$ cat src/rtl/tile_stim_capture.sv
// tile_stim_capture: on-chip stimulus/response engine for a microtile.
// Drives NVEC vectors (counter or LFSR) onto ui_in, holds each for SETTLE+1
// cycles, folds the uo_out seen on the last cycle of every window into a
// 16-bit MISR and compares the final signature against exp_sig.
// Ports:
//   clk, rst_n      clock, asynchronous active-low reset
//   start           run request, honoured only when idle or done
//   mode            0 = counter vectors, 1 = LFSR vectors (latched at start)
//   exp_sig[15:0]   expected signature, compared on the last sampling edge
//   uo_out[7:0]     tile outputs under test
//   ui_in[7:0]      tile inputs being driven
//   busy, done      run in progress / run finished (held until next start)
//   pass            signature matched exp_sig; meaningful while done=1
//   signature[15:0] MISR contents
module tile_stim_capture #(
    parameter int unsigned NVEC   = 256,
    parameter int unsigned SETTLE = 2,
    parameter logic [7:0]  SEED   = 8'h01
) (
    input  logic        clk,
    input  logic        rst_n,
    input  logic        start,
    input  logic        mode,
    input  logic [15:0] exp_sig,
    input  logic [7:0]  uo_out,
    output logic [7:0]  ui_in,
    output logic        busy,
    output logic        done,
    output logic        pass,
    output logic [15:0] signature
);

    localparam int unsigned IDX_W = (NVEC > 1) ? $clog2(NVEC) : 1;
    localparam int unsigned CNT_W = 4;
    localparam logic [IDX_W-1:0] LAST_IDX  = IDX_W'(NVEC - 1);
    localparam logic [CNT_W-1:0] LAST_CNT  = CNT_W'(SETTLE);
    localparam logic [15:0]      MISR_POLY = 16'hB400;
    localparam logic [7:0]       LFSR_POLY = 8'hB8;

    typedef enum logic [1:0] {
        S_IDLE = 2'd0,
        S_RUN  = 2'd1,
        S_DONE = 2'd2
    } state_t;

    state_t           state_q, state_d;
    logic             mode_q, mode_d;
    logic [IDX_W-1:0] idx_q, idx_d;
    logic [CNT_W-1:0] cnt_q, cnt_d;
    logic [7:0]       ui_d;
    logic             busy_d, done_d, pass_d;
    logic [15:0]      sig_d;
    logic [15:0]      sig_next;
    logic [7:0]       vec_next;

    // MISR fold of the current tile response and next stimulus vector
    always_comb begin
        sig_next = {1'b0, signature[15:1]}
                 ^ (signature[0] ? MISR_POLY : 16'h0000)
                 ^ {8'h00, uo_out};
        if (mode_q) begin
            vec_next = {1'b0, ui_in[7:1]} ^ (ui_in[0] ? LFSR_POLY : 8'h00);
        end else begin
            vec_next = ui_in + 8'd1;
        end
    end

    // Next-state and registered-output logic
    always_comb begin
        state_d = state_q;
        mode_d  = mode_q;
        idx_d   = idx_q;
        cnt_d   = cnt_q;
        ui_d    = ui_in;
        busy_d  = busy;
        done_d  = done;
        pass_d  = pass;
        sig_d   = signature;

        case (state_q)
            S_IDLE, S_DONE: begin
                if (start) begin
                    state_d = S_RUN;
                    mode_d  = mode;
                    idx_d   = '0;
                    cnt_d   = '0;
                    ui_d    = mode ? SEED : 8'h00;
                    busy_d  = 1'b1;
                    done_d  = 1'b0;
                    pass_d  = 1'b0;
                    sig_d   = 16'h0000;
                end
            end
            S_RUN: begin
                if (cnt_q == LAST_CNT) begin
                    // last cycle of the window: sample and advance
                    sig_d = sig_next;
                    cnt_d = '0;
                    if (idx_q != LAST_IDX) begin
                        ui_d  = vec_next;
                        idx_d = idx_q + IDX_W'(1);
                    end else begin
                        state_d = S_DONE;
                        ui_d    = 8'h00;
                        busy_d  = 1'b0;
                        done_d  = 1'b1;
                        pass_d  = (sig_next == exp_sig);
                    end
                end else begin
                    cnt_d = cnt_q + CNT_W'(1);
                end
            end
            default: begin
                state_d = S_IDLE;
            end
        endcase
    end

    // State and output registers
    always_ff @(posedge clk or negedge rst_n) begin
        if (!rst_n) begin
            state_q   <= S_IDLE;
            mode_q    <= 1'b0;
            idx_q     <= '0;
            cnt_q     <= '0;
            ui_in     <= 8'h00;
            busy      <= 1'b0;
            done      <= 1'b0;
            pass      <= 1'b0;
            signature <= 16'h0000;
        end else begin
            state_q   <= state_d;
            mode_q    <= mode_d;
            idx_q     <= idx_d;
            cnt_q     <= cnt_d;
            ui_in     <= ui_d;
            busy      <= busy_d;
            done      <= done_d;
            pass      <= pass_d;
            signature <= sig_d;
        end
    end

endmodule
$ cat config.mk
export PLATFORM = asap7
export DESIGN_NAME = tile_stim_capture
export DESIGN_NICKNAME = d
export VERILOG_FILES = /design/src/rtl/tile_stim_capture.sv
export SDC_FILE = /design/constraint.sdc
export NUM_CORES = 1
export LEC_CHECK = 0
export ABC_AREA = 0
export BUFFER_PORTS_ARGS = -buffer_cell BUFx2_ASAP7_75t_R
export CORE_AREA = 1 1 9.3 9.5
export CORNER = BC
export DETAILED_ROUTE_END_ITERATION = 7
export DIE_AREA = 0 0 10.3 10.5
export GPL_TIMING_DRIVEN = 0
export PLACE_DENSITY_LB_ADDON = 0.15
export SLEW_MARGIN = 20
export SYNTH_ARGS = -nofsm -noshare
export SYNTH_HDL_FRONTEND = slang
export SYNTH_SLANG_ARGS = --single-unit
$ cat constraint.sdc
# times in ps, capacitances in fF
create_clock -name clk -period 227 [get_ports clk]
set_input_delay 0 -clock clk [delete_from_list [all_inputs] [get_ports clk]]
set_output_delay 0 -clock clk [all_outputs]
set_load 10 [all_outputs]
==> impl_results.md, run 1 <==
- Register share of total power: 29.4%
- Top delay family on crit path: simple AND/OR/NAND/NOR gates
- Vias in the first global route: 2,802
- M2 Use GR: 18.7%
- Clock Latency Late Sink: 40 ps
- Grt total ovfl: 0
- Register area: 15.9 µm²
- Clock Skew: 3.87 ps
- Drt wl/cell: 1.72 µm
- Synth Register Bits: 42
- Initial Utilization: 53.6%
- M4 Usage GRT: 3.31%
- Register-to-Register Path Depth: 6
- Reg clk slew, reported paths: 27 ps
- Post_cts resized: 0
- RSZ-0062 raised after global routing: false
- Port Buf Inserts: 54
- P_sw: 0.000778 W
- Logic pwr share: 62.7%
- Aggregate global-route resource usage: 9.04%
- Hpwl dp: 559 µm
- Asr flop ratio synth: 100%
- Drt first pass iters: 3
- Period utilisation layout: 96.3%
- Slowest stage delay, CP: 61 ps
- Sw frac: 45.6%
- Finished Layout Cells: 446
- Maximum vdd drop: 7.34 mV
- Sequential area share after synthesis: 43.0%
- Fmax: 4.58 GHz
- Rel. slew slack: 75.5%
- Post-Syn Area: 37.0 µm²
- CP Buf/Inv Count: 2
- Via-to-Cell Ratio: 6.40
- Share of layout cells above drive strength 1: 38.3%
- Syn Area/Cell: 0.141 µm²
- Grt peak-use layer: M2
- Largest net degree at the start of global routing: 23
- Slew Viols, Final: 0
- WL M3: 385 µm
- Most common cell after layout, fill and taps aside: BUFx2
- Num CTS Buffers: 5
- Status: completed
- Crit Path Category: flip-flop to flip-flop
- CTS Sinks: 42
- Mapped Cells: 263
- Die area: 108 µm²
- Die Wd: 10.3 µm
- Fin crit period: 219 ps
- Max clock buf depth: 2
- CTS H-tree lvls: 2
- Worst Setup End Kind: flip-flop
- Io pins: 55
- Routed length on M4: 78 µm
- WP data required: 255 ps
- CORE AREA: 69.2 µm²
- PwrDens: 36,700 mW/mm²
- Placed cells: 420
- M3 Resource Use GR: 18.7%
- Fin nets: 413
- Routed via count: 2,856
- Setup tns final: 0 ps
- Reg2reg start: state_q[0]
- Top_reg_cell synth: DFFASRHQNx1
- Reg-to-Reg End: idx_q[5]
- Hold violation count in the final report: 0
- WP data arrival: 246 ps
- Die Ht: 10.5 µm
- DR DRC count: 0
- Warnings from Yosys: 1
- Clock network power share: 8.0%
- Layout area overhead: 25.7%
- Hold/Removal Path Class: input pin to async pin
- Reg2Reg Setup Slack: 8 ps
- Fillers: 396
- Measured slew at the worst slew-check pin: 78.6 ps
- Final ANT Viol Nets: 0
- First-pass GRT wire length: 1270 µm
- Crit path cell chain: INVx2 -> AND5x1 -> BUFx3 -> AND3x1 -> XNOR2x2 -> AND2x2
- CTS tree: done
- Final WL: 768 µm
- # rows: 31
- Most frequent cells in the layout: 87 x BUFx2, 42 x DFFASRHQNx1, 42 x TIEHIx1, 38 x INVx1, 33 x AO21x1
- CP max FO: 10
- Internal power: 0.000930 W
- Distinct cells, synth: 30
- Leakage: 24.5 nW
- Area of the multi-input gates: 18.3 µm²
- Wire length on M2: 265 µm
- # setup viols final: 0
- Diodes inserted: 0
- Placer Congestion: 0.539
- Slowest cell on crit path: DFFASRHQNx1
- Initial DRC count: 35
- Max-Cap Viols: 0
- Root buffer cell: BUFx2
- Startpoint types: flip-flop
## area by class of cell
cell class                 count  area share [%]
multi-input combinational    168            39.2
sequential                    42            34.2
timing repair buffer          74            11.6
tie                           42            3.94
tap                           62            3.88
inverter                      40            3.82
buffer                        12            2.25
clock buffer                   6            1.16
## sequential cells by signal, summed over array words and instances, names as in the netlist
register and cells:
idx_q 8, busy 1, ui_in 8, pass 1
done 1, mode_q 1, state_q 2, cnt_q 4
signature 16
## metal layers
metal | up-vias | part of all wire, %
M4 | 34 | 10
M3 | 166 | 50
M7 | - | 0
M2 | 1568 | 35
M5 | 0 | 5.1
M1 | 1088 | -
M6 | 0 | 0
## worst reg2reg max path: stages (launching register included)
cell	delay, ps
DFFASRHQNx1	61
INVx2	23
AND5x1	36
BUFx3	23
AND3x1	27
XNOR2x2	23
AND2x2	14
## Yosys cell counts (all sizes together) (6+ instances only)
cell type | count | share of area (%)
AO21 | 33 | 7.8
BUF | 12 | 2.8
XOR2 | 17 | 7.4
AND3 | 27 | 6.4
NAND2 | 8 | 1.9
NOR2 | 8 | 1.9
INV | 40 | 4.8
OR3 | 6 | 1.4
DFFASRHQN | 42 | 43
AND2 | 7 | 1.7
AO32 | 9 | 2.8
XNOR2 | 16 | 7.0
## what timing repair did
item / CTS / global route
hold buffers: 18 / 2
setup buffers: 0 / 0
endpoints found under the hold margin: 56 / 2
## through the flow
step / area (µm²) / total power, W / util (%) / setup WS (ps) / hold WS (ps)
floorplan: 38.8 / 0.00141 / - / 28.5 / -16.9
global placement: 44.6 / 0.00156 / 64.5 / 14.2 / 24.4
detailed placement: 44.6 / 0.00157 / 64.5 / 14.6 / 24.6
CTS: 46.4 / 0.00171 / 67.2 / 10.1 / 0.464
global route: 46.6 / 0.00176 / 67.4 / 3.08 / 0.0241
finish: 46.6 / 0.00171 / 67.4 / 8.47 / 0.896
## power by group through the flow
| stage | sequential [W] | combinational, W | clock, W |
|---|---|---|---|
| 2_1_floorplan | 0.000495 | 0.000913 | 0 |
| 3_3_place_gp | 0.000508 | 0.00106 | 0 |
| 3_5_place_dp | 0.000509 | 0.00106 | 0 |
| 4_1_cts | 0.000501 | 0.00107 | 0.000136 |
| 5_1_grt | 0.000510 | 0.00111 | 0.000144 |
| 6_report | 0.000501 | 0.00107 | 0.000137 |
## cell families (layout without fill, tap and decap cells)
kind of cell    Yosys count  in the layout  share of synthesized area (%)
other cells               1             42                          0.118
compound gates           60             60                           16.5
buf+inv                  52            132                           7.63
simple gates             75             75                           18.4
flops                    42             42                           43.0
xor+xnor                 33             33                           14.3
## how the worst max path moves through the flow
stage / slack, ps / from / cells past startpoint / endpoint
2_1_floorplan: 29 / state_q[0] / 6 / idx_q[5]
3_3_place_gp: 14 / state_q[0] / 6 / idx_q[5]
3_5_place_dp: 15 / state_q[0] / 6 / idx_q[5]
4_1_cts: 10 / state_q[0] / 6 / idx_q[5]
5_1_grt: 3 / state_q[0] / 6 / idx_q[5]
6_report: 8 / state_q[0] / 6 / idx_q[5]
Note: power is estimated with default switching activity, not from simulation.
==> run 2, diff against run 1 <==
BUFFER_PORTS_ARGS = default   (was -buffer_cell BUFx2_ASAP7_75t_R)
CORE_AREA = 1 1 9 9.2   (was 1 1 9.3 9.5)
DIE_AREA = 0 0 10 10.2   (was 0 0 10.3 10.5)
DONT_BUFFER_PORTS = 1   (was default)
MAX_ROUTING_LAYER = M5   (was default)
SKIP_LAST_GASP = 1   (was default)
==> run 2 against run 1 <==
  * Sequential share of layout area increased by 1.8 points
  * Utilization increased by 1.4 points
  * Count of clock-buffer cells in the layout increased by 2
  * Via count decreased by 4.3%
  * Global-route usage increased by 3.6 points
  * Routed wire length increased by 1.0%
  * Combinational power decreased by 4%
  * Largest cell class unchanged
  * Largest power group unchanged
  * Highest routed layer unchanged
==> impl_results.md, run 2 (synthesis gave the netlist of run 1 again) <==
- Hold/Removal Path Class: input pin to flip-flop
- Fmax: 4.57 GHz
- Layout area overhead: 19.3%
- Max-Cap Viols: 0
- Clock Latency Late Sink: 41 ps
- Grt total ovfl: 0
- WP data required: 255 ps
- Die area: 102 µm²
- Slowest stage delay, CP: 53 ps
- Post CTS Setup Buffer Count: 0
- Worst Setup End Kind: flip-flop
- Fillers: 368
- Routed via count: 2,733
- CP max FO: 6
- CTS Sinks: 42
- Vias in the first global route: 2,578
- Crit path cell chain: OR4x1 -> OA211x2 -> AOI21x1 -> AND5x1 -> AO21x1 -> BUFx2
- Finished Layout Cells: 410
- Diodes inserted: 0
- Status: completed
- PwrDens: 38,600 mW/mm²
- Hold violation count in the final report: 0
- Worst Hold Endpoint: signature[7]
- Setup tns final: 0 ps
- # setup viols final: 0
- Hold Buf Count CTS: 37
- CTS tree: done
- Reg2Reg Setup Slack: 8 ps
- Reg clk slew, reported paths: 28 ps
- Slew Viols, Final: 0
- # rows: 30
- CP Buf/Inv Count: 1
- Max reg flops: 16
- Reg2reg start: idx_q[2]
- Top delay family on crit path: simple AND/OR/NAND/NOR gates
- Drt wl/cell: 1.89 µm
- First-pass GRT wire length: 1230 µm
- RSZ-0062 raised after global routing: false
- Fin crit period: 219 ps
- DR DRC count: 0
- Period utilisation layout: 96.4%
- Hpwl dp: 535 µm
- Leakage: 23.3 nW
- Fin area: 44.2 µm²
- Reg-to-Reg End: pass
- Aggregate global-route resource usage: 12.6%
- Initial DRC count: 54
- Final ANT Viol Nets: 0
- Fin nets: 377
- Slowest cell on crit path: DFFASRHQNx1
- Maximum vdd drop: 8.07 mV
- Top reg by flops: signature
- Die Ht: 10.2 µm
- Die Wd: 10 µm
- Placed cells: 364
- CTS H-tree lvls: 2
- Crit Path Category: flip-flop to flip-flop
- Post-layout power: 0.00171 W
- Register-to-Register Path Depth: 6
- Max clock buf depth: 2
- Hold_sp: uo_out[7]
- Startpoint types: flip-flop
- Drt first pass iters: 3
- Final WL: 776 µm
- Worst hold path cell count: 4
- Placer Congestion: 0.583
- Most common cell after layout, fill and taps aside: BUFx2
- CORE AREA: 64.3 µm²
- Clock Skew: 4.18 ps
- Largest net degree at the start of global routing: 34
- Largest registers: signature: 16 flops, idx_q: 8 flops, ui_in: 8 flops
- WP data arrival: 246 ps
- Post_cts resized: 0
- Via-to-Cell Ratio: 6.67
- Root buffer cell: BUFx2
- Num CTS Buffers: 5
- Initial Utilization: 57.6%
- Most frequent cells in the layout: 52 x BUFx2, 42 x DFFASRHQNx1, 42 x TIEHIx1, 38 x INVx1, 33 x AO21x1
- Placement Cell Area: 40.6 µm²
- Measured slew at the worst slew-check pin: 107 ps
- Rel. slew slack: 66.5%
- Io pins: 55
- Share of layout cells above drive strength 1: 32.3%
- Port Buf Inserts: 0
run 2: cell count changes in the layout (fill, tap and decap cells not counted):
cell / before / now
BUFx12: 0 / 1
BUFx2: 87 / 52
run 2: cell type report:
type	count	area, µm²	share of cell area [%]
inverters	40	1.78	4.02
multi-input cells	168	18.3	41.3
plain buffers	12	1.05	2.37
clock buffers	8	0.846	1.91
well taps	60	1.75	3.96
flip-flops and latches	42	15.9	36.0
repair buffers	38	2.77	6.27
tie cells	42	1.84	4.16
run 2: through the flow:
step,setup WS [ps],hold WS (ps),utilization [%]
after global placement,14.3,-15.6,63.1
final,8.12,1.12,68.8
after global routing,1.97,0.539,68.8
after CTS,10.1,0.531,68.6
after detailed placement,13.8,-15.8,63.1
after floorplan,28.5,-16.9,-
run 2: how the worst max path moves through the flow:
stage | cells past startpoint | from | end | slack (ps)
CTS | 6 | idx_q[2] | pass | 10
floorplan | 6 | state_q[0] | idx_q[5] | 29
detailed placement | 6 | state_q[0] | idx_q[5] | 14
finish | 6 | idx_q[2] | pass | 8
global route | 7 | cnt_q[0] | pass | 2
global placement | 6 | state_q[0] | idx_q[5] | 14
run 2: tightest hold or removal path, stage by stage:
cell,delay [ps]
BUFx2,10
XNOR2x2,19
BUFx2,13
AO21x1,13
run 2: per-layer routing:
layer  GRT usage [%]  vias to the layer above  wire [µm]
M2              20.8                     1500        266
M5              2.57                        0         29
M1                 -                     1018          -
M4              3.65                       34         83
M7                 -                        -          0
M3              20.2                      181        397
M6                 -                        0          0
run 2: report_power, final:
group          internal, W  leakage (nW)  total [W]  switching [W]
clock network    0.0000851         0.641   0.000177      0.0000919
logic             0.000449          18.0    0.00103       0.000580
registers         0.000396          4.63   0.000502       0.000106
total             0.000931          23.3    0.00171       0.000778
==> run 3, diff against run 2 <==
CELL_PAD_IN_SITES_DETAIL_PLACEMENT = 0   (was default)
CELL_PAD_IN_SITES_GLOBAL_PLACEMENT = 1   (was default)
CORE_AREA = 1 1 9.8 10   (was 1 1 9 9.2)
DIE_AREA = 0 0 10.8 11   (was 0 0 10 10.2)
clock period = 238 ps   (was 227 ps; I/O delays follow)
==> run 3 against run 2 <==
  * Flip-flop and latch count is the same
  * Critical endpoint is now idx_q[5]
  * Combinational power fell by 5%
  * Die area rose by 16%
  * Worst hold slack gained 0.52 ps
  * Clock skew decreased by 1.2 ps
  * Critical path depth stayed put
  * Largest cell class unchanged
==> impl_results.md, run 3 (synthesis gave the netlist of run 1 again) <==
- CTS H-tree lvls: 2
- Top delay family on crit path: simple AND/OR/NAND/NOR gates
- Maximum vdd drop: 6.91 mV
- Final ANT Viol Nets: 0
- Aggregate global-route resource usage: 10.8%
- # setup viols final: 0
- Slowest stage delay, CP: 62 ps
- Fin crit period: 219 ps
- Setup tns final: 0 ps
- Max-Cap Viols: 0
- # rows: 33
- CTS tree: done
- Leakage: 23.3 nW
- Vias in the first global route: 2,608
- Crit Path Category: flip-flop to flip-flop
- Via-to-Cell Ratio: 6.50
- Fin nets: 378
- Grt total ovfl: 0
- Drt wl/cell: 1.83 µm
- Initial DRC count: 114
- Die area: 119 µm²
- WL M3: 379 µm
- WP data arrival: 246 ps
- CORE AREA: 77.9 µm²
- Diodes inserted: 0
- Crit path cell chain: INVx2 -> AND5x1 -> BUFx3 -> AND3x1 -> XNOR2x2 -> AND2x2
- Port Buf Inserts: 0
- Final hold slack: 1.64 ps
- Post CTS Setup Buffer Count: 0
- Dpl ws: 23.5 ps
- CP max FO: 10
- Initial Utilization: 47.5%
- Routed via count: 2,712
- Most common cell after layout, fill and taps aside: BUFx2
- Clock Latency Late Sink: 39 ps
- Fillers: 465
- WP data required: 265 ps
- CP Buf/Inv Count: 2
- PwrDens: 36,600 mW/mm²
- Slowest cell on crit path: DFFASRHQNx1
- Final WL: 765 µm
- Root buffer cell: BUFx2
- Slew Viols, Final: 0
- Hold/Removal Path Class: input pin to flip-flop
- Share of layout cells above drive strength 1: 32.5%
- CTS Sinks: 42
- Rel. slew slack: 69.7%
- DR DRC count: 0
- Placed cells: 370
- RSZ-0062 raised after global routing: false
- Status: completed
- Top reg by flops: signature
- Setup WS post-layout: 19.0 ps
- Worst Setup End Kind: flip-flop
- Reg clk slew, reported paths: 28 ps
- Hpwl dp: 547 µm
- Max reg flops: 16
- Measured slew at the worst slew-check pin: 96.9 ps
- Hold Buf Count CTS: 37
- Die Ht: 11 µm
- Max clock buf depth: 2
- Period utilisation layout: 92.0%
- Die Wd: 10.8 µm
- Num CTS Buffers: 5
- Fmax: 4.57 GHz
- Startpoint types: flip-flop
- Clock Skew: 2.94 ps
- Largest registers: signature: 16 flops, idx_q: 8 flops, ui_in: 8 flops
- First-pass GRT wire length: 1250 µm
- Finished Layout Cells: 417
- Io pins: 55
- Most frequent cells in the layout: 53 x BUFx2, 42 x DFFASRHQNx1, 42 x TIEHIx1, 38 x INVx1, 33 x AO21x1
- Largest net degree at the start of global routing: 26
- Layout area overhead: 20.0%
- Placer Congestion: 0.557
- Drt first pass iters: 4
- Hold violation count in the final report: 0
- Routed length on M4: 64 µm
- Post_cts resized: 0
- Wire length on M2: 292 µm
-- run 3: worst paths after layout --
| check | startpoint | to | slack, ps | cells after the start |
|---|---|---|---|---|
| max | state_q[0] | idx_q[5] | 19 | 6 |
| min | uo_out[2] | signature[2] | 2 | 4 |
| max reg2reg | state_q[0] | idx_q[5] | 19 | 6 |
| min reg2reg | busy | busy | 39 | 1 |
| max in group asynchronous | rst_n | idx_q[1] | 171 | 5 |
| min in group asynchronous | rst_n | state_q[1] | 3 | 4 |
-- run 3: cell type report --
type | instances | area [µm²] | share of cell area (%)
multi-input combinational | 168 | 18.3 | 41.1
sequential | 42 | 15.9 | 35.8
timing repair buffer | 39 | 2.84 | 6.40
tap | 66 | 1.92 | 4.33
tie | 42 | 1.84 | 4.13
inverter | 40 | 1.78 | 4.00
buffer | 12 | 1.05 | 2.36
clock buffer | 8 | 0.846 | 1.90
-- run 3: power by group --
part | leakage (nW) | internal, W | switching [W] | total [W]
Clock | 0.641 | 0.0000811 | 0.0000865 | 0.000168
Sequential | 4.63 | 0.000378 | 0.0000993 | 0.000477
Combinational | 18.1 | 0.000432 | 0.000550 | 0.000982
-- run 3: tightest hold or removal path: cells and delay by family --
family / cells / cell delay, ps
buffers and inverters: 2 / 23
AOI/OAI and AO/OA: 1 / 14
xor gates and xnor gates: 1 / 19
-- run 3: through the flow --
stage / area (µm²) / total power [W] / util, %
2_1_floorplan: 38.8 / 0.00134 / -
3_3_place_gp: 40.8 / 0.00140 / 52.3
3_5_place_dp: 40.8 / 0.00141 / 52.3
4_1_cts: 44.3 / 0.00163 / 56.8
5_1_grt: 44.5 / 0.00168 / 57.0
6_report: 44.5 / 0.00163 / 57.0
-- run 3: metal layers --
layer,share of wire [%],vias to the layer above,track usage (%)
M7,0,-,-
M6,0,0,-
M5,3.7,0,2.20
M4,8.4,34,3.40
M3,50,150,16.9
M2,38,1508,17.9
M1,-,1020,-
